Note: the PDK is modified. The flow below ran on ASAP7 with modified .lib files, in which the cells' delays, pin capacitances and power were randomly rescaled. The results are therefore not those of the original ASAP7. The other PDK files (.lef, .gds, wire RC) are unchanged.

--- src/rtl/program_loader.sv ---
// Boot loader: assembles little-endian halfwords from a host byte stream, writes them to
// instruction memory and releases the core. Optional checksum byte: PROGRAM_LOADER_CHECKSUM_EN.
module program_loader #(
  parameter int unsigned WORD           = 32,
  parameter int unsigned HALF_WORD      = 16,
  parameter int unsigned MAX_HALF_WORDS = 256,
  parameter int unsigned BASE_ADDR      = 0,
  parameter int unsigned ADDR_STEP      = 2
) (
  input  logic                 clk_i,
  input  logic                 reset_i,
  input  logic                 byte_valid_i,
  input  logic [7:0]           byte_i,
  output logic                 byte_ready_o,
  output logic                 program_mem_write_en_o,
  output logic [HALF_WORD-1:0] instruction_o,
  output logic [WORD-1:0]      instruction_addr_o,
  output logic                 cpu_reset_o,
  output logic                 done_o,
  output logic                 error_o
);

  localparam logic [2:0] LEN_LO  = 3'd0;
  localparam logic [2:0] LEN_HI  = 3'd1;
  localparam logic [2:0] DATA_LO = 3'd2;
  localparam logic [2:0] DATA_HI = 3'd3;
  localparam logic [2:0] WRITE   = 3'd4;
  localparam logic [2:0] DONE    = 3'd5;
  localparam logic [2:0] ERROR   = 3'd6;
`ifdef PROGRAM_LOADER_CHECKSUM_EN
  localparam logic [2:0] CHECK   = 3'd7;
`endif

  logic [2:0]           r_state;
  logic [15:0]          r_len;
  logic [15:0]          r_index;
  logic [7:0]           r_lo;
  logic [HALF_WORD-1:0] r_instr;
  logic [WORD-1:0]      r_addr;
`ifdef PROGRAM_LOADER_CHECKSUM_EN
  logic [7:0]           r_csum;
`endif

  logic                 w_hs;
  logic [15:0]          w_len;
  logic [15:0]          w_index_nxt;
  logic [WORD-1:0]      w_addr;

  always_comb begin
    byte_ready_o = 1'b0;
    case (r_state)
      LEN_LO, LEN_HI, DATA_LO, DATA_HI: byte_ready_o = 1'b1;
`ifdef PROGRAM_LOADER_CHECKSUM_EN
      CHECK:                            byte_ready_o = 1'b1;
`endif
      default:                          byte_ready_o = 1'b0;
    endcase
  end

  assign w_hs        = byte_valid_i & byte_ready_o;
  assign w_len       = {byte_i, r_len[7:0]};
  assign w_index_nxt = r_index + 16'd1;
  assign w_addr      = WORD'(BASE_ADDR) + WORD'(r_index) * WORD'(ADDR_STEP);

  always_ff @(posedge clk_i) begin
    if (reset_i) begin
      r_state <= LEN_LO;
      r_len   <= '0;
      r_index <= '0;
      r_lo    <= '0;
      r_instr <= '0;
      r_addr  <= WORD'(BASE_ADDR);
`ifdef PROGRAM_LOADER_CHECKSUM_EN
      r_csum  <= '0;
`endif
    end else begin
      case (r_state)
        LEN_LO: if (w_hs) begin
          r_len[7:0] <= byte_i;
          r_state    <= LEN_HI;
        end
        LEN_HI: if (w_hs) begin
          r_len[15:8] <= byte_i;
          if (w_len == 16'd0 || w_len > 16'(MAX_HALF_WORDS)) r_state <= ERROR;
          else                                                r_state <= DATA_LO;
        end
        DATA_LO: if (w_hs) begin
          r_lo    <= byte_i;
          r_state <= DATA_HI;
`ifdef PROGRAM_LOADER_CHECKSUM_EN
          r_csum  <= r_csum ^ byte_i;
`endif
        end
        // Instruction and address update together so both hold steady outside WRITE.
        DATA_HI: if (w_hs) begin
          r_instr <= HALF_WORD'({byte_i, r_lo});
          r_addr  <= w_addr;
          r_state <= WRITE;
`ifdef PROGRAM_LOADER_CHECKSUM_EN
          r_csum  <= r_csum ^ byte_i;
`endif
        end
        WRITE: begin
          r_index <= w_index_nxt;
          if (w_index_nxt == r_len) begin
`ifdef PROGRAM_LOADER_CHECKSUM_EN
            r_state <= CHECK;
`else
            r_state <= DONE;
`endif
          end else begin
            r_state <= DATA_LO;
          end
        end
`ifdef PROGRAM_LOADER_CHECKSUM_EN
        CHECK: if (w_hs) begin
          r_state <= (byte_i == r_csum) ? DONE : ERROR;
        end
`endif
        default: r_state <= r_state;
      endcase
    end
  end

  assign program_mem_write_en_o = (r_state == WRITE);
  assign instruction_o          = r_instr;
  assign instruction_addr_o     = r_addr;
  assign cpu_reset_o            = (r_state != DONE);
  assign done_o                 = (r_state == DONE);
  assign error_o                = (r_state == ERROR);

endmodule

--- config.mk ---
export PLATFORM = asap7
export DESIGN_NAME = program_loader
export DESIGN_NICKNAME = d
export VERILOG_FILES = /design/src/rtl/program_loader.sv
export SDC_FILE = /design/constraint.sdc
export NUM_CORES = 1
export LEC_CHECK = 0
export BC_NLDM_LIB_FILES = /design/modified/asap7sc7p5t_AO_RVT_FF_nldm_211120.lib /design/modified/asap7sc7p5t_INVBUF_RVT_FF_nldm_220122.lib /design/modified/asap7sc7p5t_OA_RVT_FF_nldm_211120.lib /design/modified/asap7sc7p5t_SIMPLE_RVT_FF_nldm_211120.lib /design/modified/asap7sc7p5t_SEQ_RVT_FF_nldm_220123.lib
export BUFFER_PORTS_ARGS = -buffer_cell BUFx2_ASAP7_75t_R
export CAP_MARGIN = 0
export CORE_MARGIN = 1
export CORE_UTILIZATION = 62
export CORNER = BC
export DETAILED_ROUTE_END_ITERATION = 10
export GPL_TIMING_DRIVEN = 0
export PLACE_DENSITY = 0.87
export SLEW_MARGIN = 20
export SYNTH_ARGS = -nofsm -noshare
export SYNTH_HDL_FRONTEND = slang
export SYNTH_SLANG_ARGS = --single-unit
--- constraint.sdc ---
# times in ps, capacitances in fF
create_clock -name clk_i -period 1130 [get_ports clk_i]
set_input_delay 113 -clock clk_i [delete_from_list [all_inputs] [get_ports clk_i]]
set_output_delay 113 -clock clk_i [all_outputs]
set_load 1 [all_outputs]
--- asap7_excerpts/config.mk ---
# From asap7/config.mk (excerpt)
# The design's config.mk overrides what is set with ?=.
export DONT_USE_CELLS          = *x1p*_ASAP7* *xp*_ASAP7*
export DONT_USE_CELLS          += SDF* ICG*
export IO_PLACER_H             ?= M4
export IO_PLACER_V             ?= M5
export MIN_ROUTING_LAYER       ?= M2
export MIN_CLK_ROUTING_LAYER   ?= M4
export MAX_ROUTING_LAYER       ?= M7
--- asap7_excerpts/tech.lef ---
# From asap7/lef/asap7_tech_1x_201209.lef (excerpt)
LAYER M1
  TYPE ROUTING ;
  DIRECTION VERTICAL ;
  PITCH 0.036 ;
  WIDTH 0.018 ;
END M1
LAYER M2
  TYPE ROUTING ;
  DIRECTION HORIZONTAL ;
  WIDTH 0.018 ;
  PITCH 0.045 0.036 ;
END M2
LAYER M3
  TYPE ROUTING ;
  DIRECTION VERTICAL ;
  PITCH 0.036 ;
  WIDTH 0.018 ;
END M3
LAYER M4
  TYPE ROUTING ;
  DIRECTION HORIZONTAL ;
  PITCH 0.048 ;
  WIDTH 0.024 ;
END M4
LAYER M5
  TYPE ROUTING ;
  DIRECTION VERTICAL ;
  PITCH 0.048 ;
  WIDTH 0.024 ;
END M5
LAYER M6
  TYPE ROUTING ;
  DIRECTION HORIZONTAL ;
  PITCH 0.064 ;
  WIDTH 0.032 ;
END M6
LAYER M7
  TYPE ROUTING ;
  DIRECTION VERTICAL ;
  PITCH 0.064 ;
  WIDTH 0.032 ;
  TYPE ROUTING ;
  DIRECTION VERTICAL ;
END M7
# From asap7/lef/asap7sc7p5t_28_R_1x_220121a.lef (excerpt)
SITE asap7sc7p5t
  CLASS CORE ;
  SIZE 0.054 BY 0.270 ;
END asap7sc7p5t
--- asap7_excerpts/setRC.tcl ---
# From asap7/setRC.tcl (excerpt)
# Resistance in kohm and capacitance in fF, per um of wire. Final timing uses extracted values instead.
set_layer_rc -layer M2 -resistance 4.62311E-02 -capacitance 1.84542E-01
set_layer_rc -layer M3 -resistance 3.63251E-02 -capacitance 1.53955E-01
set_layer_rc -layer M4 -resistance 2.03083E-02 -capacitance 1.89434E-01
set_layer_rc -layer M5 -resistance 1.93005E-02 -capacitance 1.71593E-01
set_layer_rc -layer M6 -resistance 1.18619E-02 -capacitance 1.76146E-01
set_layer_rc -layer M7 -resistance 1.25311E-02 -capacitance 1.47030E-01
set_wire_rc -signal -resistance 3.23151E-02 -capacitance 1.73323E-01
set_wire_rc -clock -resistance 5.13971E-02 -capacitance 1.44549E-01
--- asap7_excerpts/modified/cells.lib ---
/* modified .lib (not the original values) */
/* Excerpt of the modified library that the flow read. Cells: for some kinds of gate, the type with
   the most total area after synthesis of the first run. Some cells of the worst setup path after
   layout of the first run are included. Some of that path's arcs have their delay table, with only
   the index points near the path's slews and loads. The other tables are samples, cut to their
   first index points. Units and nominal conditions, the same in each file, are given once. Other
   cells, attributes and tables are omitted. */
/* /design/modified/asap7sc7p5t_AO_RVT_FF_nldm_211120.lib (modified) */
library (asap7sc7p5t_AO_RVT_FF_nldm_211120) {
  delay_model : table_lookup;
  capacitive_load_unit (1,ff);
  leakage_power_unit : "1pW";
  time_unit : "1ps";
  voltage_unit : "1V";
  input_threshold_pct_fall : 50;
  input_threshold_pct_rise : 50;
  nom_voltage : 0.77;
  output_threshold_pct_fall : 50;
  output_threshold_pct_rise : 50;
  slew_lower_threshold_pct_fall : 10;
  slew_lower_threshold_pct_rise : 10;
  slew_upper_threshold_pct_fall : 90;
  slew_upper_threshold_pct_rise : 90;
  lu_table_template (delay_template_7x7_x1) {
    variable_1 : input_net_transition;
    variable_2 : total_output_net_capacitance;
  }
  cell (AOI211x1_ASAP7_75t_R) {
    area : 0.17496;
    leakage_power () {
      value : 41.5022;
    }
    pin (Y) {
      direction : output;
      function : "(!A1 * !B * !C) + (!A2 * !B * !C)";
      timing () {
        related_pin : "A1";
        timing_sense : negative_unate;
        timing_type : combinational;
        cell_rise (delay_template_7x7_x1) {
          index_1 ("5, 10");
          index_2 ("0.72, 1.44, 2.88");
          values ( \
            "14.825, 19.0684, 27.4724", \
            "16.4432, 20.7061, 29.1236" \
          );
        }
      }
    }
    pin (A1) {
      direction : input;
      capacitance : 1.18134;
      rise_capacitance : 1.17016;
      fall_capacitance : 1.18134;
    }
    pin (A2) {
      direction : input;
      capacitance : 1.28613;
      rise_capacitance : 1.26573;
      fall_capacitance : 1.28613;
    }
    pin (B) {
      direction : input;
      capacitance : 1.25784;
      rise_capacitance : 1.2368;
      fall_capacitance : 1.25784;
    }
    pin (C) {
      direction : input;
      capacitance : 1.36699;
      rise_capacitance : 1.36699;
      fall_capacitance : 1.36486;
    }
  }
}
/* /design/modified/asap7sc7p5t_INVBUF_RVT_FF_nldm_220122.lib (modified) */
library (asap7sc7p5t_INVBUF_RVT_FF_nldm_211120) {
  lu_table_template (delay_template_7x7_x1) {
    variable_1 : input_net_transition;
    variable_2 : total_output_net_capacitance;
  }
  cell (BUFx2_ASAP7_75t_R) {
    area : 0.0729;
    leakage_power () {
      value : 110.463;
    }
    pin (Y) {
      direction : output;
      function : "A";
      timing () {
        related_pin : "A";
        timing_sense : positive_unate;
        timing_type : combinational;
        cell_rise (delay_template_7x7_x1) {
          index_1 ("5, 10, 20, 40, 80");
          index_2 ("5.76, 11.52, 23.04, 46.08");
          values ( \
            "18.862, 26.4668, 41.4166, 71.2012", \
            "20.3698, 27.9732, 42.9189, 72.6998", \
            "23.0235, 30.6259, 45.5822, 75.3594", \
            "26.7449, 34.4198, 49.3826, 79.1551", \
            "31.6581, 39.2761, 54.33, 84.1283" \
          );
        }
      }
    }
    pin (A) {
      direction : input;
      capacitance : 0.605894;
      rise_capacitance : 0.605894;
      fall_capacitance : 0.605541;
    }
  }
  cell (INVx1_ASAP7_75t_R) {
    area : 0.04374;
    leakage_power () {
      value : 33.2685;
    }
    pin (Y) {
      direction : output;
      function : "!A";
      timing () {
        related_pin : "A";
        timing_sense : negative_unate;
        timing_type : combinational;
        cell_fall (delay_template_7x7_x1) {
          index_1 ("20, 40, 80");
          index_2 ("0.72, 1.44");
          values ( \
            "8.18554, 11.1762", \
            "10.2861, 14.3184", \
            "12.7667, 18.1775" \
          );
        }
      }
    }
    pin (A) {
      direction : input;
      capacitance : 0.752088;
      rise_capacitance : 0.752046;
      fall_capacitance : 0.752088;
    }
  }
}
/* /design/modified/asap7sc7p5t_OA_RVT_FF_nldm_211120.lib (modified) */
library (asap7sc7p5t_OA_RVT_FF_nldm_211120) {
  lu_table_template (delay_template_7x7_x1) {
    variable_1 : input_net_transition;
    variable_2 : total_output_net_capacitance;
  }
  power_lut_template (power_template_7x7_x1) {
    variable_1 : input_transition_time;
    variable_2 : total_output_net_capacitance;
  }
  cell (OA211x2_ASAP7_75t_R) {
    area : 0.11664;
    leakage_power () {
      value : 114.265;
    }
    pin (Y) {
      direction : output;
      function : "(A1 * B * C) + (A2 * B * C)";
      timing () {
        related_pin : "A1";
        timing_sense : positive_unate;
        timing_type : combinational;
        cell_rise (delay_template_7x7_x1) {
          index_1 ("5, 10");
          index_2 ("1.44, 2.88");
          values ( \
            "22.8436, 26.2473", \
            "24.5189, 27.8096" \
          );
        }
      }
      internal_power () {
        related_pin : "C";
        when : "(!A1 * A2 * B)";
        rise_power (power_template_7x7_x1) {
          index_1 ("5, 10, 20");
          index_2 ("1.44, 2.88, 5.76");
          values ( \
            "0.186241, 0.191109, 0.198603", \
            "0.184514, 0.189217, 0.196776", \
            "0.18237, 0.186344, 0.188662" \
          );
        }
      }
    }
    pin (A1) {
      direction : input;
      capacitance : 0.622341;
      rise_capacitance : 0.617135;
      fall_capacitance : 0.622341;
    }
    pin (A2) {
      direction : input;
      capacitance : 0.655982;
      rise_capacitance : 0.655577;
      fall_capacitance : 0.655982;
    }
    pin (B) {
      direction : input;
      capacitance : 0.50257;
      rise_capacitance : 0.50257;
      fall_capacitance : 0.494835;
    }
    pin (C) {
      direction : input;
      capacitance : 0.51435;
      rise_capacitance : 0.51435;
      fall_capacitance : 0.505013;
    }
  }
}
/* /design/modified/asap7sc7p5t_SIMPLE_RVT_FF_nldm_211120.lib (modified) */
library (asap7sc7p5t_SIMPLE_RVT_FF_nldm_250407) {
  lu_table_template (delay_template_7x7) {
    variable_1 : input_net_transition;
    variable_2 : total_output_net_capacitance;
  }
  power_lut_template (power_template_7x7) {
    variable_1 : input_transition_time;
    variable_2 : total_output_net_capacitance;
  }
  cell (AND3x1_ASAP7_75t_R) {
    area : 0.08748;
    cell_leakage_power : 77.3788;
    leakage_power () {
      value : 77.3788;
    }
    pin (Y) {
      direction : output;
      function : "(A * B * C)";
      timing () {
        related_pin : "A";
        timing_sense : positive_unate;
        timing_type : combinational;
        cell_rise (delay_template_7x7) {
          index_1 ("5, 10, 20");
          index_2 ("0.72, 1.44");
          values ( \
            "29.1826, 33.9255", \
            "31.5091, 36.2256", \
            "36.1208, 40.8621" \
          );
        }
      }
    }
    pin (A) {
      direction : input;
      capacitance : 0.901584;
      rise_capacitance : 0.900342;
      fall_capacitance : 0.901584;
    }
    pin (B) {
      direction : input;
      capacitance : 0.845177;
      rise_capacitance : 0.845177;
      fall_capacitance : 0.829761;
    }
    pin (C) {
      direction : input;
      capacitance : 0.890675;
      rise_capacitance : 0.890675;
      fall_capacitance : 0.8742;
    }
  }
  cell (NAND2x1_ASAP7_75t_R) {
    area : 0.08748;
    cell_leakage_power : 62.0694;
    leakage_power () {
      value : 62.0694;
    }
    pin (Y) {
      direction : output;
      function : "(!A) + (!B)";
      timing () {
        related_pin : "B";
        timing_sense : negative_unate;
        timing_type : combinational;
        cell_rise (delay_template_7x7) {
          index_1 ("20, 40, 80");
          index_2 ("1.44, 2.88, 5.76, 11.52");
          values ( \
            "14.766, 19.8545, 28.7712, 46.3444", \
            "19.5385, 26.2187, 36.6695, 54.3408", \
            "26.5296, 35.2868, 49.1206, 70.2291" \
          );
        }
      }
      internal_power () {
        related_pin : "B";
        rise_power (power_template_7x7) {
          index_1 ("5, 10");
          index_2 ("0.72, 1.44, 2.88");
          values ( \
            "0.227913, 0.249183, 0.268644", \
            "0.20787, 0.226324, 0.247788" \
          );
        }
      }
    }
    pin (A) {
      direction : input;
      capacitance : 1.13293;
      rise_capacitance : 1.13293;
      fall_capacitance : 1.09758;
    }
    pin (B) {
      direction : input;
      capacitance : 1.13458;
      rise_capacitance : 1.13289;
      fall_capacitance : 1.13458;
    }
  }
  cell (NOR2x1_ASAP7_75t_R) {
    area : 0.08748;
    cell_leakage_power : 38.992;
    leakage_power () {
      value : 38.992;
    }
    pin (Y) {
      direction : output;
      function : "(!A * !B)";
      timing () {
        related_pin : "A";
        timing_sense : negative_unate;
        timing_type : combinational;
        cell_rise (delay_template_7x7) {
          index_1 ("5, 10, 20");
          index_2 ("0.72, 1.44");
          values ( \
            "7.96274, 10.1797", \
            "9.39302, 11.6807", \
            "11.2357, 13.9633" \
          );
        }
      }
    }
    pin (A) {
      direction : input;
      capacitance : 1.1766;
      rise_capacitance : 1.13697;
      fall_capacitance : 1.1766;
    }
    pin (B) {
      direction : input;
      capacitance : 1.19253;
      rise_capacitance : 1.19253;
      fall_capacitance : 1.19041;
    }
  }
  cell (OR2x2_ASAP7_75t_R) {
    area : 0.08748;
    pin (Y) {
      direction : output;
      function : "(A) + (B)";
      timing () {
        related_pin : "B";
        timing_sense : positive_unate;
        timing_type : combinational;
        cell_rise (delay_template_7x7) {
          index_1 ("20, 40, 80");
          index_2 ("1.44, 2.88");
          values ( \
            "24.4124, 27.6222", \
            "29.706, 33.0023", \
            "36.6752, 40.1276" \
          );
        }
      }
    }
    pin (A) {
      direction : input;
      capacitance : 0.516707;
      rise_capacitance : 0.50536;
      fall_capacitance : 0.516707;
    }
    pin (B) {
      direction : input;
      capacitance : 0.514838;
      rise_capacitance : 0.514838;
      fall_capacitance : 0.514324;
    }
  }
  cell (OR3x1_ASAP7_75t_R) {
    area : 0.08748;
    cell_leakage_power : 51.6928;
    leakage_power () {
      value : 51.6928;
    }
    pin (Y) {
      direction : output;
      function : "(A) + (B) + (C)";
    }
    pin (A) {
      direction : input;
      capacitance : 0.588326;
      rise_capacitance : 0.588326;
      fall_capacitance : 0.58722;
    }
    pin (B) {
      direction : input;
      capacitance : 0.551868;
      rise_capacitance : 0.541314;
      fall_capacitance : 0.551868;
    }
    pin (C) {
      direction : input;
      capacitance : 0.581641;
      rise_capacitance : 0.569847;
      fall_capacitance : 0.581641;
    }
  }
  cell (TIELOx1_ASAP7_75t_R) {
    area : 0.04374;
    cell_leakage_power : 2.04931;
    leakage_power () {
      value : 2.04931;
    }
    pin (L) {
      direction : output;
      function : "0";
    }
  }
  cell (XNOR2x2_ASAP7_75t_R) {
    area : 0.16038;
    cell_leakage_power : 146.647;
    leakage_power () {
      value : 146.647;
    }
    pin (Y) {
      direction : output;
      function : "(A * B) + (!A * !B)";
      timing () {
        related_pin : "A";
        timing_sense : non_unate;
        timing_type : combinational;
        cell_rise (delay_template_7x7) {
          index_1 ("5, 10, 20");
          index_2 ("1.44, 2.88");
          values ( \
            "26.9559, 29.9035", \
            "28.4579, 31.4125", \
            "31.0868, 34.0376" \
          );
        }
      }
    }
    pin (A) {
      direction : input;
      capacitance : 1.158;
      rise_capacitance : 1.15114;
      fall_capacitance : 1.158;
    }
    pin (B) {
      direction : input;
      capacitance : 1.08534;
      rise_capacitance : 1.08534;
      fall_capacitance : 0.982492;
    }
  }
}
/* /design/modified/asap7sc7p5t_SEQ_RVT_FF_nldm_220123.lib (modified) */
library (asap7sc7p5t_SEQ_RVT_FF_nldm_220123) {
  lu_table_template (delay_template_7x7) {
    variable_1 : input_net_transition;
    variable_2 : total_output_net_capacitance;
  }
  power_lut_template (passive_power_template_7x1) {
    variable_1 : input_transition_time;
  }
  cell (DFFHQNx1_ASAP7_75t_R) {
    area : 0.2916;
    leakage_power () {
      value : 191.386;
    }
    pin (QN) {
      direction : output;
      function : "IQN";
      timing () {
        related_pin : "CLK";
        timing_sense : non_unate;
        timing_type : rising_edge;
        cell_fall (delay_template_7x7) {
          index_1 ("10, 20, 40");
          index_2 ("2.88, 5.76");
          values ( \
            "74.5543, 89.8804", \
            "79.2425, 94.5736", \
            "86.0239, 101.355" \
          );
        }
      }
    }
    pin (CLK) {
      direction : input;
      capacitance : 0.642072;
      rise_capacitance : 0.636462;
      fall_capacitance : 0.642072;
      internal_power () {
        when : "(!D * !QN)";
        fall_power (passive_power_template_7x1) {
          index_1 ("5, 10, 20");
          values ( \
            "0.47446, 0.47063, 0.467221" \
          );
        }
      }
    }
    pin (D) {
      direction : input;
      capacitance : 0.76426;
      rise_capacitance : 0.76426;
      fall_capacitance : 0.761685;
    }
    ff (IQN,IQNN) {
      clocked_on : "CLK";
      next_state : "!D";
    }
  }
}
Results with the modified .lib:
# Word-level counts from Yosys, hierarchy flattened
# Index checks and enable logic that the tools add are counted.
[totals]
reg_bits = 75
latch_bits = 0
mem_bits_rw = 0
romBits = 0
inputBits = 11
out_inout_bits = 53
wordCells = 40
mem_count = 0
[classes]
n_addsub = 1
multipliers = 0
div = 0
order_cmp = 1
n_eq_ne = 12
n_shift = 0
muxes = 8
bitwise = 1
n_reduce_logical = 10
[ops]
columns = ["op", "count"]
rows = [
  ["$mux 3", 6],
  ["$add 16x1->16 const B", 1],
  ["$eq 16x16->1", 1],
  ["$gt 16x9->1 const B", 1],
  ["$logic_not 16->1", 1],
  ["$pmux 3 s5", 1],
  ["$eq 3x3->1 const B", 3],
  ["$ne 2x2->1 const B", 4],
  ["$reduce_and 2->1", 4],
  ["$eq 3x2->1 const B", 2],
  ["$reduce_and 5->1", 1],
  ["$reduce_bool 5->1", 1],
  ["$reduce_or 4->1", 1],
  ["$eq 3x1->1 const B", 1],
  ["$logic_not 3->1", 1],
  ["$ne 3x3->1 const B", 1],
  ["$and 1x1->1", 1],
  ["$logic_or 1x1->1", 1],
  ["$mux 1", 1],
]

# Depth between registers and ports, before layout
# Gate-level depths: netlist of the first run.
[depth]
depth_word = 6
ltp_mapped = 9
mapped_depth_nobuf = 6

# Worst setup path after synthesis of the first run
# No wires, ideal clock.
[synth_path]
kind = "register to register"
startpoint = "reg r_index[2]"
endpoint = "reg r_state[1]"
setup_ps = 20.3
arrival_time_ps = 363.2
t_required_ps = 1109.7
slack_ps = 746.4
path_stages_with_launch = 9
n_path_buf = 2
period_less_slack_ps = 383.6
path_cell_list = "DFFHQNx1 OR5x1 BUFx6f OR3x1 BUFx3 XNOR2x1 OR4x1 OR5x2 AO32x1"
[synth_via]
elab_chain_len = 4
[synth_lines]
columns = ["item", "line_no", "text"]
rows = [
  ["start: declaration", "36", "logic [15:0] r_index;"],
  ["start signal: assignment", "104", "r_index <= w_index_nxt;"],
  ["$add 16x1->16", "62", "assign w_index_nxt = r_index + 16'd1;"],
  ["$eq 16x16->1", "105", "if (w_index_nxt == r_len) begin"],
  ["$mux 3", "105", ""],
  ["$pmux 3 s5", "77", "case (r_state)"],
  ["end signal: assignment", "120", "default: r_state <= r_state;"],
  ["end: declaration", "34", "logic [2:0] r_state;"],
]
# No other way between the ends.
# A chain may end at the register's enable or synchronous reset.

# Final worst setup path of the first run
[layout_path]
startpoint = "reg r_state[1]"
endpoint = "out program_mem_write_en_o"
[layout_via]
elab_chain_len = 1
[layout_lines]
columns = ["item", "line_no", "text"]
rows = [
  ["$eq 3x3->1", "125", "assign program_mem_write_en_o = (r_state == WRITE);"],
  ["end: declaration", "15", "output logic program_mem_write_en_o,"],
]
# No other way between the ends.

# Cells and area after synthesis of the first run, for the excerpt's cell types
[synth_cell_usage]
columns = ["lib_cell", "count", "area_um2"]
rows = [
  ["DFFHQNx1", 75, 21.870],
  ["OA211x2", 60, 6.998],
  ["NAND2x1", 67, 5.861],
  ["BUFx2", 43, 3.135],
  ["INVx1", 64, 2.799],
  ["XNOR2x2", 15, 2.406],
  ["OR3x1", 18, 1.575],
  ["AND3x1", 11, 0.962],
  ["NOR2x1", 5, 0.437],
  ["OR2x2", 5, 0.437],
  ["AOI211x1", 2, 0.350],
  ["TIELOx1", 1, 0.044],
  ["types not in the excerpt (19)", 60, 7.523],
  ["all cells", 426, 54.398],
]

# Cell delays on the worst setup path of the routed design of the first run
# With extracted wires. A load is pins plus wire; the timer also models wire resistance, so a delay can differ from the table's value at that load.
[layout_path_start]
kind = "register to output"
launch_clock_arrival_ps = 49.1
[layout_arcs]
columns = ["lib_cell", "pins", "edge_in_out", "wire_delay_in_ps", "input_slew_ps", "load_fF", "arc_delay_ps"]
rows = [
  ["DFFHQNx1", "CLK -> QN", "rise -> fall", 0.0, 33.3, 4.52, 92.3],
  ["NAND2x1", "B -> Y", "fall -> rise", 0.3, 58.9, 4.86, 38.5],
  ["OR2x2", "B -> Y", "rise -> rise", 0.8, 50.4, 0.62, 29.6],
  ["BUFx2", "A -> Y", "rise -> rise", 0.0, 9.4, 8.12, 22.1],
  ["BUFx2", "A -> Y", "rise -> rise", 2.5, 29.3, 12.37, 33.0],
  ["INVx1", "A -> Y", "rise -> fall", 1.2, 40.8, 0.67, 10.0],
  ["BUFx2", "A -> Y", "fall -> fall", 0.1, 12.6, 1.12, 15.0],
]
[layout_capture]
arrival_time_ps = 294.6
t_required_ps = 1017.0
slack_ps = 722.4

Results with the modified .lib:
==> results of run 1 <==
==> cell usage after synthesis (all sizes together) <==
cell type	instances
INV	64
AOI21	1
BUF	50
OR3	20
OA211	60
AND2	2
OR5	7
NOR3	2
AO31	1
AOI211	2
TIELO	1
AND5	1
AO32	1
XOR2	11
AND4	2
OR2	5
AND3	11
OA21	3
DFFHQN	75
NAND2	67
NOR2	5
OR4	11
XNOR2	17
OAI21	6
OAI22	1
==> report_power, final <==
| part | leakage [nW] | internal (mW) | switching, mW |
|---|---|---|---|
| logic | 28.3 | 0.0150 | 0.0163 |
| registers | 15.6 | 0.0694 | 0.00469 |
| clock network | 1.92 | 0.0386 | 0.0454 |
==> per-layer routing <==
layer	up-vias	track usage [%]	routed length, um
M7	-	0	0
M6	0	0	0
M5	0	4.11	44
M4	50	2.94	110
M3	232	19.6	492
M2	2025	22.6	374
M1	1515	-	-
==> sequential cells by signal, indices dropped and copies added, names as in the netlist <==
signal and count:
instruction_addr_o 16, r_lo 8, r_len 16, r_state 3, r_index 16, instruction_o 16
==> stage by stage <==
stage               area (um^2)  util [%]
floorplan                  55.1         -
global placement           60.4      70.8
detailed placement         60.4      70.8
CTS                        62.5      73.3
global route               62.5      73.3
finish                     62.5      73.3
==> worst paths after layout <==
check,startpoint,end,cells after the start
max,r_state[1],program_mem_write_en_o,6
min,reset_i,r_state[0],2
max reg2reg,r_index[0],r_state[1],8
min reg2reg,r_lo[4],instruction_o[4],2
==> final cells by class <==
| cell class | instances | area (um^2) |
|---|---|---|
| buffer | 50 | 3.86 |
| timing repair buffer | 46 | 3.35 |
| inverter | 64 | 2.80 |
| tie | 16 | 0.700 |
| clock inverter | 3 | 0.525 |
| clock buffer | 13 | 1.59 |
| fill | 438 | 22.8 |
| sequential | 75 | 21.9 |
| multi-input combinational | 236 | 25.8 |
| tap | 68 | 1.98 |
==> cells by family after synthesis <==
group | after synthesis | share of synthesized area (%)
XOR/XNOR | 28 | 8.31
other | 1 | 0.0804
flip-flops | 75 | 40.2
AO/OA/AOI/OAI | 75 | 16.5
buffers and inverters | 114 | 12.2
AND/OR/NAND/NOR | 133 | 22.7
==> metrics, run 1 <==
maximum net fanout on the critical path 10; DRC violations left 0; routed wire length 1.02 mm; Arr. time, crit path 295 ps; Area growth syn-to-layout 14.9%; Max VDD drop 1080 uV; placed insts 555; outcome finished, final reports clean; Die Wd 11.4 um; critical path class reg2out; Syn. warnings 1; most common cell after layout, fill and taps aside BUFx2; final hold viol count 0; Power per Cell Area 3030 nW/um^2; antenna diode count 0; final setup fails 0; sequential cell area fraction in the yosys report 40.2%; WL per Instance 1.79 um; max-cap viol count 0; CTS buffer count 9; Mean Syn Cell Area 0.128 um^2; CP Buf/Inv Count 4; GRT overflow 0; Placement Setup Slack 730 ps; Most common cell on crit path BUFx2; CTS Buffer Depth 2; Total GRT Usage 10.1%; CP endpoint kind primary output; # rows 34; max-slew violations 0; measured slew at the worst slew-check pin 85.2 ps; Final Net Count 509; top cells by area, synth DFFHQNx1 40%, OA211x2 13%, NAND2x1 11%, BUFx2 5.8%, INVx1 5.1%; post-layout minimum cycle time 408 ps; port buffer count 46; CTS Root Cell BUFx2; CTS tree built; CTS sink count 75; CP Cell Sequence NAND2x1 > OR2x2 > BUFx2 > BUFx2 > INVx1 > BUFx2; clk_skew 5.62 ps; Top delay family on crit path flip-flops; Clk Latency, worst-skew pair 51 ps; die height 11.4 um; area of the core 85.3 um^2; Rel. slew slack 73.4%; total number of vias 3822; Min Hold Slack 68.4 ps; Synth top area share 40.2%; Max Fclk 2.45 GHz; Worst R2R Setup Slack 728 ps; crit start category flop; vias in the first global route 3565; share of cells above drive strength 1 42.5%; Final GP Congestion 0.595; mapped cell area 54.4 um^2; Finished Layout Cells 571; fin worst setup slack 722 ps; post-route setup TNS 0 ps; commonest non-fill, non-tap cells in the layout 98 x BUFx2, 75 x DFFHQNx1, 67 x NAND2x1; Data required, critical path 1017 ps; Clock Pin Slew Worst Setup and Hold Paths 33 ps; RSZ-0062 raised after global routing no; CP max stage delay 92 ps; Final period util 36.1%; Hold Path Class in2reg; post-CTS sizing 0; Synth area leader DFFHQNx1; hpwl dp 753 um; CTS Hold Buffers Added 0; first-pass GRT wire length 1.63 mm; synth unique cells 31; Via density 6.69; Leakage 45.9 nW; Yosys reg bits 75; Final ANT Viol Nets 0; H-tree depth 3; Initial Util 63.8%; largest net degree at the start of global routing 14; Boundary Pins 64; total power 0.189 mW; synthesized netlist cell count 426; first drt pass iteration count 3; DR iter-0 viols 101; postcts setup bufs 0; die area 129 um^2; slowest cell on the critical path DFFHQNx1
Power figures use the tool's default switching activity.
==> run 2: changes to the inputs <==
--- a/config.mk
+++ b/config.mk
@@ -9,11 +9,11 @@
 export BUFFER_PORTS_ARGS = -buffer_cell BUFx2_ASAP7_75t_R
 export CAP_MARGIN = 0
 export CORE_MARGIN = 1
-export CORE_UTILIZATION = 62
+export CORE_UTILIZATION = 57
 export CORNER = BC
 export DETAILED_ROUTE_END_ITERATION = 10
 export GPL_TIMING_DRIVEN = 0
-export PLACE_DENSITY = 0.87
+export PLACE_DENSITY = 0.81
 export SLEW_MARGIN = 20
 export SYNTH_ARGS = -nofsm -noshare
 export SYNTH_HDL_FRONTEND = slang
==> constraint.sdc (replaced) <==
# times in ps, capacitances in fF
create_clock -name clk_i -period 390 [get_ports clk_i]
set_input_delay 39 -clock clk_i [delete_from_list [all_inputs] [get_ports clk_i]]
set_output_delay 39 -clock clk_i [all_outputs]
set_load 1 [all_outputs]
Results with the modified .lib:
==> metrics, run 2 (synthesized netlist as in run 1, its figures left out) <==
total number of vias 3857 (+0.92%); Clk Latency, worst-skew pair 51 ps (about the same); first-pass GRT wire length 1.63 mm (-0.49%); NetSw 0.193 mW (+190%); Via density 6.65 (-0.65%); Top delay family on crit path simple AND/OR/NAND/NOR gates; Worst R2R Start r_index[3]; DRC violations left 0 (unchanged); Boundary Pins 64 (unchanged); combinational fraction of design power 18.3% (+1.8 points); min-delay src reset_i; hold depth 3 (+1); WL per Instance 1.79 um (+0.28%); routed wire length 1.04 mm (+1.9%); CTS Buffer Depth 2 (unchanged); CP Cell Sequence BUFx6f > OR5x1 > BUFx6f > OR3x1 > BUFx3 > AND3x1 > OR4x1 > OR5x2 > AO32x1; most common cell after layout, fill and taps aside BUFx2; CTS sink count 75 (unchanged); DR iter-0 viols 133 (+32%); max-cap viol count 0 (unchanged); slowest cell on the critical path DFFHQNx1; Most common cell on crit path BUFx6f; clk_skew 4.84 ps (-0.780 ps); max-slew violations 0 (unchanged); outcome finished, final reports clean; worst reg-to-reg path cell count 9 (+1); die height 11.8 um (+3.5%); crit start category flop; Final GP Congestion 0.595 (about the same); post-layout minimum cycle time 381 ps; placed inst area 60.4 um^2 (about the same); final setup fails 0 (unchanged); share of cells above drive strength 1 44.1% (+1.6 points); Final ANT Viol Nets 0 (unchanged); Final Net Count 517 (+1.6%); Final period util 97.6%; Die Wd 11.8 um (+3.5%); Clk pwr share 38.4% (-5.9 points); largest net degree at the start of global routing 14 (unchanged); worst r2r dst r_state[1]; Max Fclk 2.63 GHz; Power per Cell Area 7890 nW/um^2 (+160%); design area 62.8 um^2 (+0.44%); Arr. time, crit path 429 ps (+135 ps); CP Buf/Inv Count 3 (-1); CTS buffer count 9 (unchanged); CTS Root Cell BUFx2; final hold viol count 0 (unchanged); post-route setup TNS 0 ps (unchanged); Initial Util 59.2% (-4.6 points); switch share 39.0% (+3.9 points); # rows 35 (+2.9%); Rel. slew slack 74.1% (+0.76 points); CP endpoint kind flop; Clock Pin Slew Worst Setup and Hold Paths 35 ps (about the same); vias in the first global route 3511 (-1.5%); CP max stage delay 74 ps (-18 ps); hpwl dp 761 um (+0.96%); proportion of power drawn by flip-flops and latches 43.3% (+4.2 points); Hold Path Class in2reg; Leakage 46.9 nW (+2.3%); maximum net fanout on the critical path 10 (unchanged); Total GRT Usage 9.23% (-0.83 points); GRT overflow 0 (unchanged); RSZ-0062 raised after global routing no; H-tree depth 3 (unchanged); Min Hold Slack 4.68 ps (-63.7 ps); port buffer count 46 (unchanged); Max VDD drop 2680 uV (+150%); commonest non-fill, non-tap cells in the layout 99 x BUFx2, 71 x DFFHQNx1, 67 x NAND2x1; CTS tree built; area of the core 91.9 um^2 (+7.7%); Data required, critical path 439 ps (-578 ps); Area growth syn-to-layout 15.4%; antenna diode count 0 (unchanged); die area 139 um^2 (+7.2%); Worst R2R Setup Slack 9 ps (-719 ps); internal power 0.302 mW (+150%); first drt pass iteration count 4 (+1); Hold Path End r_state[0]; total power 0.495 mW (+160%); measured slew at the worst slew-check pin 82.8 ps (-2.43 ps); critical path class reg2reg
==> run 2: cell types whose count changed in the layout (fill, tap and decap cells not counted) <==
cell | before | now
BUFx16f | 2 | 0
BUFx2 | 98 | 99
BUFx3 | 5 | 11
DFFHQNx1 | 75 | 71
DFFHQNx2 | 0 | 4
INVx5 | 2 | 4
==> run 2: layer usage <==
metal  vias up  GRT usage (%)  routed length, um
M1        1531              -                  -
M2        2035           20.4                393
M3         243           18.3                503
M4          48           3.24                103
M5           0           3.24                 39
M6           0              0                  0
M7           -              0                  0
==> run 2: worst register-to-register path, stage delays in order, from the launching register on <==
cell	delay, ps
DFFHQNx1	74
BUFx6f	21
OR5x1	50
BUFx6f	20
OR3x1	32
BUFx3	20
AND3x1	26
OR4x1	32
OR5x2	62
AO32x1	43
==> run 2: metrics by stage <==
step	cells	util, %	worst slack, ps
finish	580	68.3	9.21
global route	580	68.3	0.219
CTS	577	68.0	0.440
detailed placement	557	65.8	-10.9
global placement	557	65.8	-7.81
floorplan	441	-	6.43
==> run 2: worst max-delay path by stage <==
stage	cells past startpoint	to	slack (ps)	startpoint
floorplan	8	r_state[1]	6	r_index[2]
global placement	8	r_state[1]	-8	r_index[2]
detailed placement	8	r_state[1]	-11	r_index[2]
CTS	7	r_state[1]	0.4	r_index[6]
global route	9	r_state[1]	0.2	r_index[3]
finish	9	r_state[1]	9	r_index[3]
==> run 2: cell type report <==
| type | instances | area, um^2 |
|---|---|---|
| inverter | 64 | 2.80 |
| clock inverter | 5 | 0.729 |
| multi-input combinational | 236 | 25.8 |
| timing repair buffer | 54 | 4.10 |
| clock buffer | 10 | 0.802 |
| tap | 70 | 2.04 |
| tie | 16 | 0.700 |
| sequential | 75 | 21.9 |
| buffer | 50 | 3.86 |
| fill | 505 | 29.1 |
==> run 2: power by group through the flow <==
| stage | combinational (mW) | sequential [mW] | clock (mW) |
|---|---|---|---|
| after global routing | 0.0949 | 0.215 | 0.199 |
| after floorplan | 0.0735 | 0.220 | 0 |
| final | 0.0908 | 0.214 | 0.190 |
| after CTS | 0.0898 | 0.215 | 0.190 |
| after global placement | 0.0881 | 0.222 | 0 |
| after detailed placement | 0.0890 | 0.222 | 0 |
==> run 2: repair_timing <==
action / 4_1_cts / 5_1_grt
setup endpoints to repair: 2 / 3
hold buffers: 1 / 0
endpoints found under the hold margin: 3 / 0
setup buffers: 4 / 3
resized for setup: 3 / 1
==> run 3: changes to the inputs <==
--- a/config.mk
+++ b/config.mk
@@ -5,15 +5,17 @@
 export SDC_FILE = /design/constraint.sdc
 export NUM_CORES = 1
 export LEC_CHECK = 0
+export ABC_AREA = 1
 export BC_NLDM_LIB_FILES = /design/modified/asap7sc7p5t_AO_RVT_FF_nldm_211120.lib /design/modified/asap7sc7p5t_INVBUF_RVT_FF_nldm_220122.lib /design/modified/asap7sc7p5t_OA_RVT_FF_nldm_211120.lib /design/modified/asap7sc7p5t_SIMPLE_RVT_FF_nldm_211120.lib /design/modified/asap7sc7p5t_SEQ_RVT_FF_nldm_220123.lib
 export BUFFER_PORTS_ARGS = -buffer_cell BUFx2_ASAP7_75t_R
 export CAP_MARGIN = 0
 export CORE_MARGIN = 1
-export CORE_UTILIZATION = 57
+export CORE_UTILIZATION = 59
 export CORNER = BC
 export DETAILED_ROUTE_END_ITERATION = 10
 export GPL_TIMING_DRIVEN = 0
-export PLACE_DENSITY = 0.81
+export PLACE_DENSITY = 0.83
+export SETUP_SLACK_MARGIN = 50.0
 export SLEW_MARGIN = 20
 export SYNTH_ARGS = -nofsm -noshare
 export SYNTH_HDL_FRONTEND = slang
Results with the modified .lib:
==> metrics, run 3 <==
outcome finished, final reports clean; asr flop ratio synth 0% (unchanged); die area 152 um^2 (+9.6%); commonest non-fill, non-tap cells in the layout 98 x INVx1, 98 x NAND2x1, 92 x BUFx2; WL per Instance 1.69 um (-5.9%); final setup fails 0 (unchanged); CTS buffer count 9 (unchanged); measured slew at the worst slew-check pin 92.2 ps (+9.39 ps); # rows 37 (+5.7%); port buffer count 47 (+2.2%); hpwl dp 904 um (+19%); Synth top cells by count 100 x INVx1, 98 x NAND2x1, 75 x DFFHQNx1, 51 x OA211x2, 36 x BUFx2; synth unique cells 30 (-3.2%); Placement Setup Slack 27.0 ps (+37.9 ps); CP max stage delay 97 ps (+23 ps); RSZ-0062 raised after global routing yes; post-route setup TNS 0 ps (unchanged); synthesized netlist cell count 529 (+24%); first-pass GRT wire length 1.90 mm (+17%); top cells by area, synth DFFHQNx1 35%, NAND2x1 14%, OA211x2 9.5%, INVx1 7.0%, NOR2x1 4.9%; Initial Util 61.3% (+2.1 points); Boundary Pins 64 (unchanged); crit start category flop; Via density 6.23 (-6.4%); fin worst setup slack 55.1 ps (+45.9 ps); Leakage 55.6 nW (+19%); sequential cell area fraction in the yosys report 34.8% (-5.4 points); max-cap viol count 0 (unchanged); CTS Hold Buffers Added 0 (-1); Max Fclk 2.99 GHz (+14%); ys flop type DFFHQNx1; share of cells above drive strength 1 39.5% (-4.7 points); die height 12.3 um (+4.7%); vias in the first global route 4201 (+20%); Mean Syn Cell Area 0.119 um^2 (-7.0%); Power per Cell Area 8690 nW/um^2 (+10%); Clock Pin Slew Worst Setup and Hold Paths 33 ps (-2 ps); Worst R2R Start r_state[2]; maximum net fanout on the critical path 8 (-2); DRC violations left 0 (unchanged); Clk Latency, worst-skew pair 49 ps (about the same); H-tree depth 3 (unchanged); Final ANT Viol Nets 0 (unchanged); fillers 547 (+8.3%); routed wire length 1.19 mm (+14%); Synth top area share 34.8% (-5.4 points); slowest cell on the critical path DFFHQNx2; area of the core 102 um^2 (+12%); largest net degree at the start of global routing 13 (-1); final hold viol count 0 (unchanged); total number of vias 4389 (+14%); hold depth 2 (-1); DR iter-0 viols 97 (-27%); Rel. slew slack 71.2% (-2.9 points); Die Wd 12.3 um (+4.7%); most frequent cell after synthesis INVx1; CP endpoint kind flop; Worst R2R Setup Slack 55 ps (+46 ps); max-slew violations 0 (unchanged); Final period util 85.9% (-12 points); Most common cell on crit path OA21x2; critical path class reg2reg; CTS Root Cell BUFx2; Final GP Congestion 0.566 (-4.9%); CTS tree built; design area 73.8 um^2 (+18%); GRT overflow 0 (unchanged); worst r2r dst r_len[8]; Syn. warnings 1 (unchanged); CTS Buffer Depth 2 (unchanged); clk_skew 5.25 ps (+0.405 ps); first drt pass iteration count 4 (unchanged); Max VDD drop 4200 uV (+56%); post-layout minimum cycle time 335 ps (-45.9 ps); Final Net Count 638 (+23%); Yosys reg bits 75 (unchanged); Synth area leader DFFHQNx1; CP Cell Sequence NAND2x1 > NOR2x1 > AND2x2 > INVx1 > OA21x2 > OA21x2; total power 0.642 mW (+30%); Data required, critical path 426 ps (-12 ps); Hold Path End instruction_o[13]; Arr. time, crit path 371 ps (-58 ps); Hold Path Class in2reg; mapped cell area 62.9 um^2 (+16%); antenna diode count 0 (unchanged); min-delay src byte_i[5]; worst reg-to-reg path cell count 6 (-3); placed inst area 69.2 um^2 (+14%); CTS sink count 75 (unchanged); Total GRT Usage 9.84% (+0.61 points); Area growth syn-to-layout 17.5%
==> run 3: changes by cell type after synthesis, moves of 10 or more <==
cell and delta:
OR3x1 -17, NAND3x1 +13, AO21x1 +25, NOR2x1 +30, OAI21x1 +10, XNOR2x2 -12, NAND2x1 +31, NAND2x2 +12
OA21x2 +13, INVx1 +36
==> run 3: logic make-up after synthesis <==
family	Yosys count	synth area share, %
AND/OR/NAND/NOR	182	29.8
buffers and inverters	144	12.3
AO/OA/AOI/OAI	114	19.6
flip-flops	75	34.8
XOR/XNOR	13	3.34
other	1	0.0696
==> run 3: what timing repair did <==
action / in CTS / in global routing
pin swaps: 4 / 8
endpoints found under the setup margin: 3 / 11
resized for setup: 6 / 6
setup buffers: 16 / 9
gates cloned: 0 / 0
==> run 3: metal layers <==
metal / up-vias / wire length [um] / GRT usage (%) / share of wire (%)
M1: 1817 / - / - / -
M2: 2293 / 432 / 21.6 / 36
M3: 230 / 579 / 20.0 / 49
M4: 49 / 128 / 2.88 / 11
M5: 0 / 50 / 3.72 / 4.2
M6: 0 / 0 / 0 / 0
M7: - / 0 / 0 / 0
==> run 3: worst max-delay path, delay by kind of cell (launching register included) <==
family                 cells  cell delay [ps]
AND/OR/NAND/NOR            3              131
flip-flops                 1               97
AO/OA/AOI/OAI              2               52
buffers and inverters      1               39
==> run 3: final cells by class <==
| type | count | area, um^2 | area share, % |
|---|---|---|---|
| buffer | 41 | 3.21 | 4.34 |
| clock buffer | 14 | 1.87 | 2.53 |
| clock inverter | 1 | 0.102 | 0.138 |
| inverter | 103 | 4.58 | 6.20 |
| multi-input combinational | 309 | 33.4 | 45.3 |
| sequential | 75 | 22.0 | 29.8 |
| tap | 74 | 2.16 | 2.92 |
| tie | 16 | 0.700 | 0.948 |
| timing repair buffer | 72 | 5.79 | 7.84 |
==> run 3: power breakdown <==
group	total, mW	leakage [nW]	switching (mW)	internal, mW
clock	0.252	2.09	0.124	0.128
combinational	0.162	37.4	0.0967	0.0658
sequential	0.227	16.1	0.0197	0.207
total	0.642	55.6	0.241	0.401
==> run 3: worst max path at each step <==
stage / start / end / cells past startpoint
global route: r_index[0] / r_state[1] / 15
global placement: r_index[3] / r_state[0] / 14
finish: r_state[2] / r_len[8] / 6
CTS: r_index[0] / r_state[1] / 13
floorplan: r_index[2] / r_state[0] / 14
detailed placement: r_index[8] / r_state[0] / 13
==> run 3: through the flow <==
stage	std cells	util, %	hold WS (ps)
global route	705	72.0	3.99
finish	705	72.0	8.07
CTS	696	70.9	6.72
global placement	665	67.5	66.3
floorplan	544	-	47.9
detailed placement	665	67.5	66.0
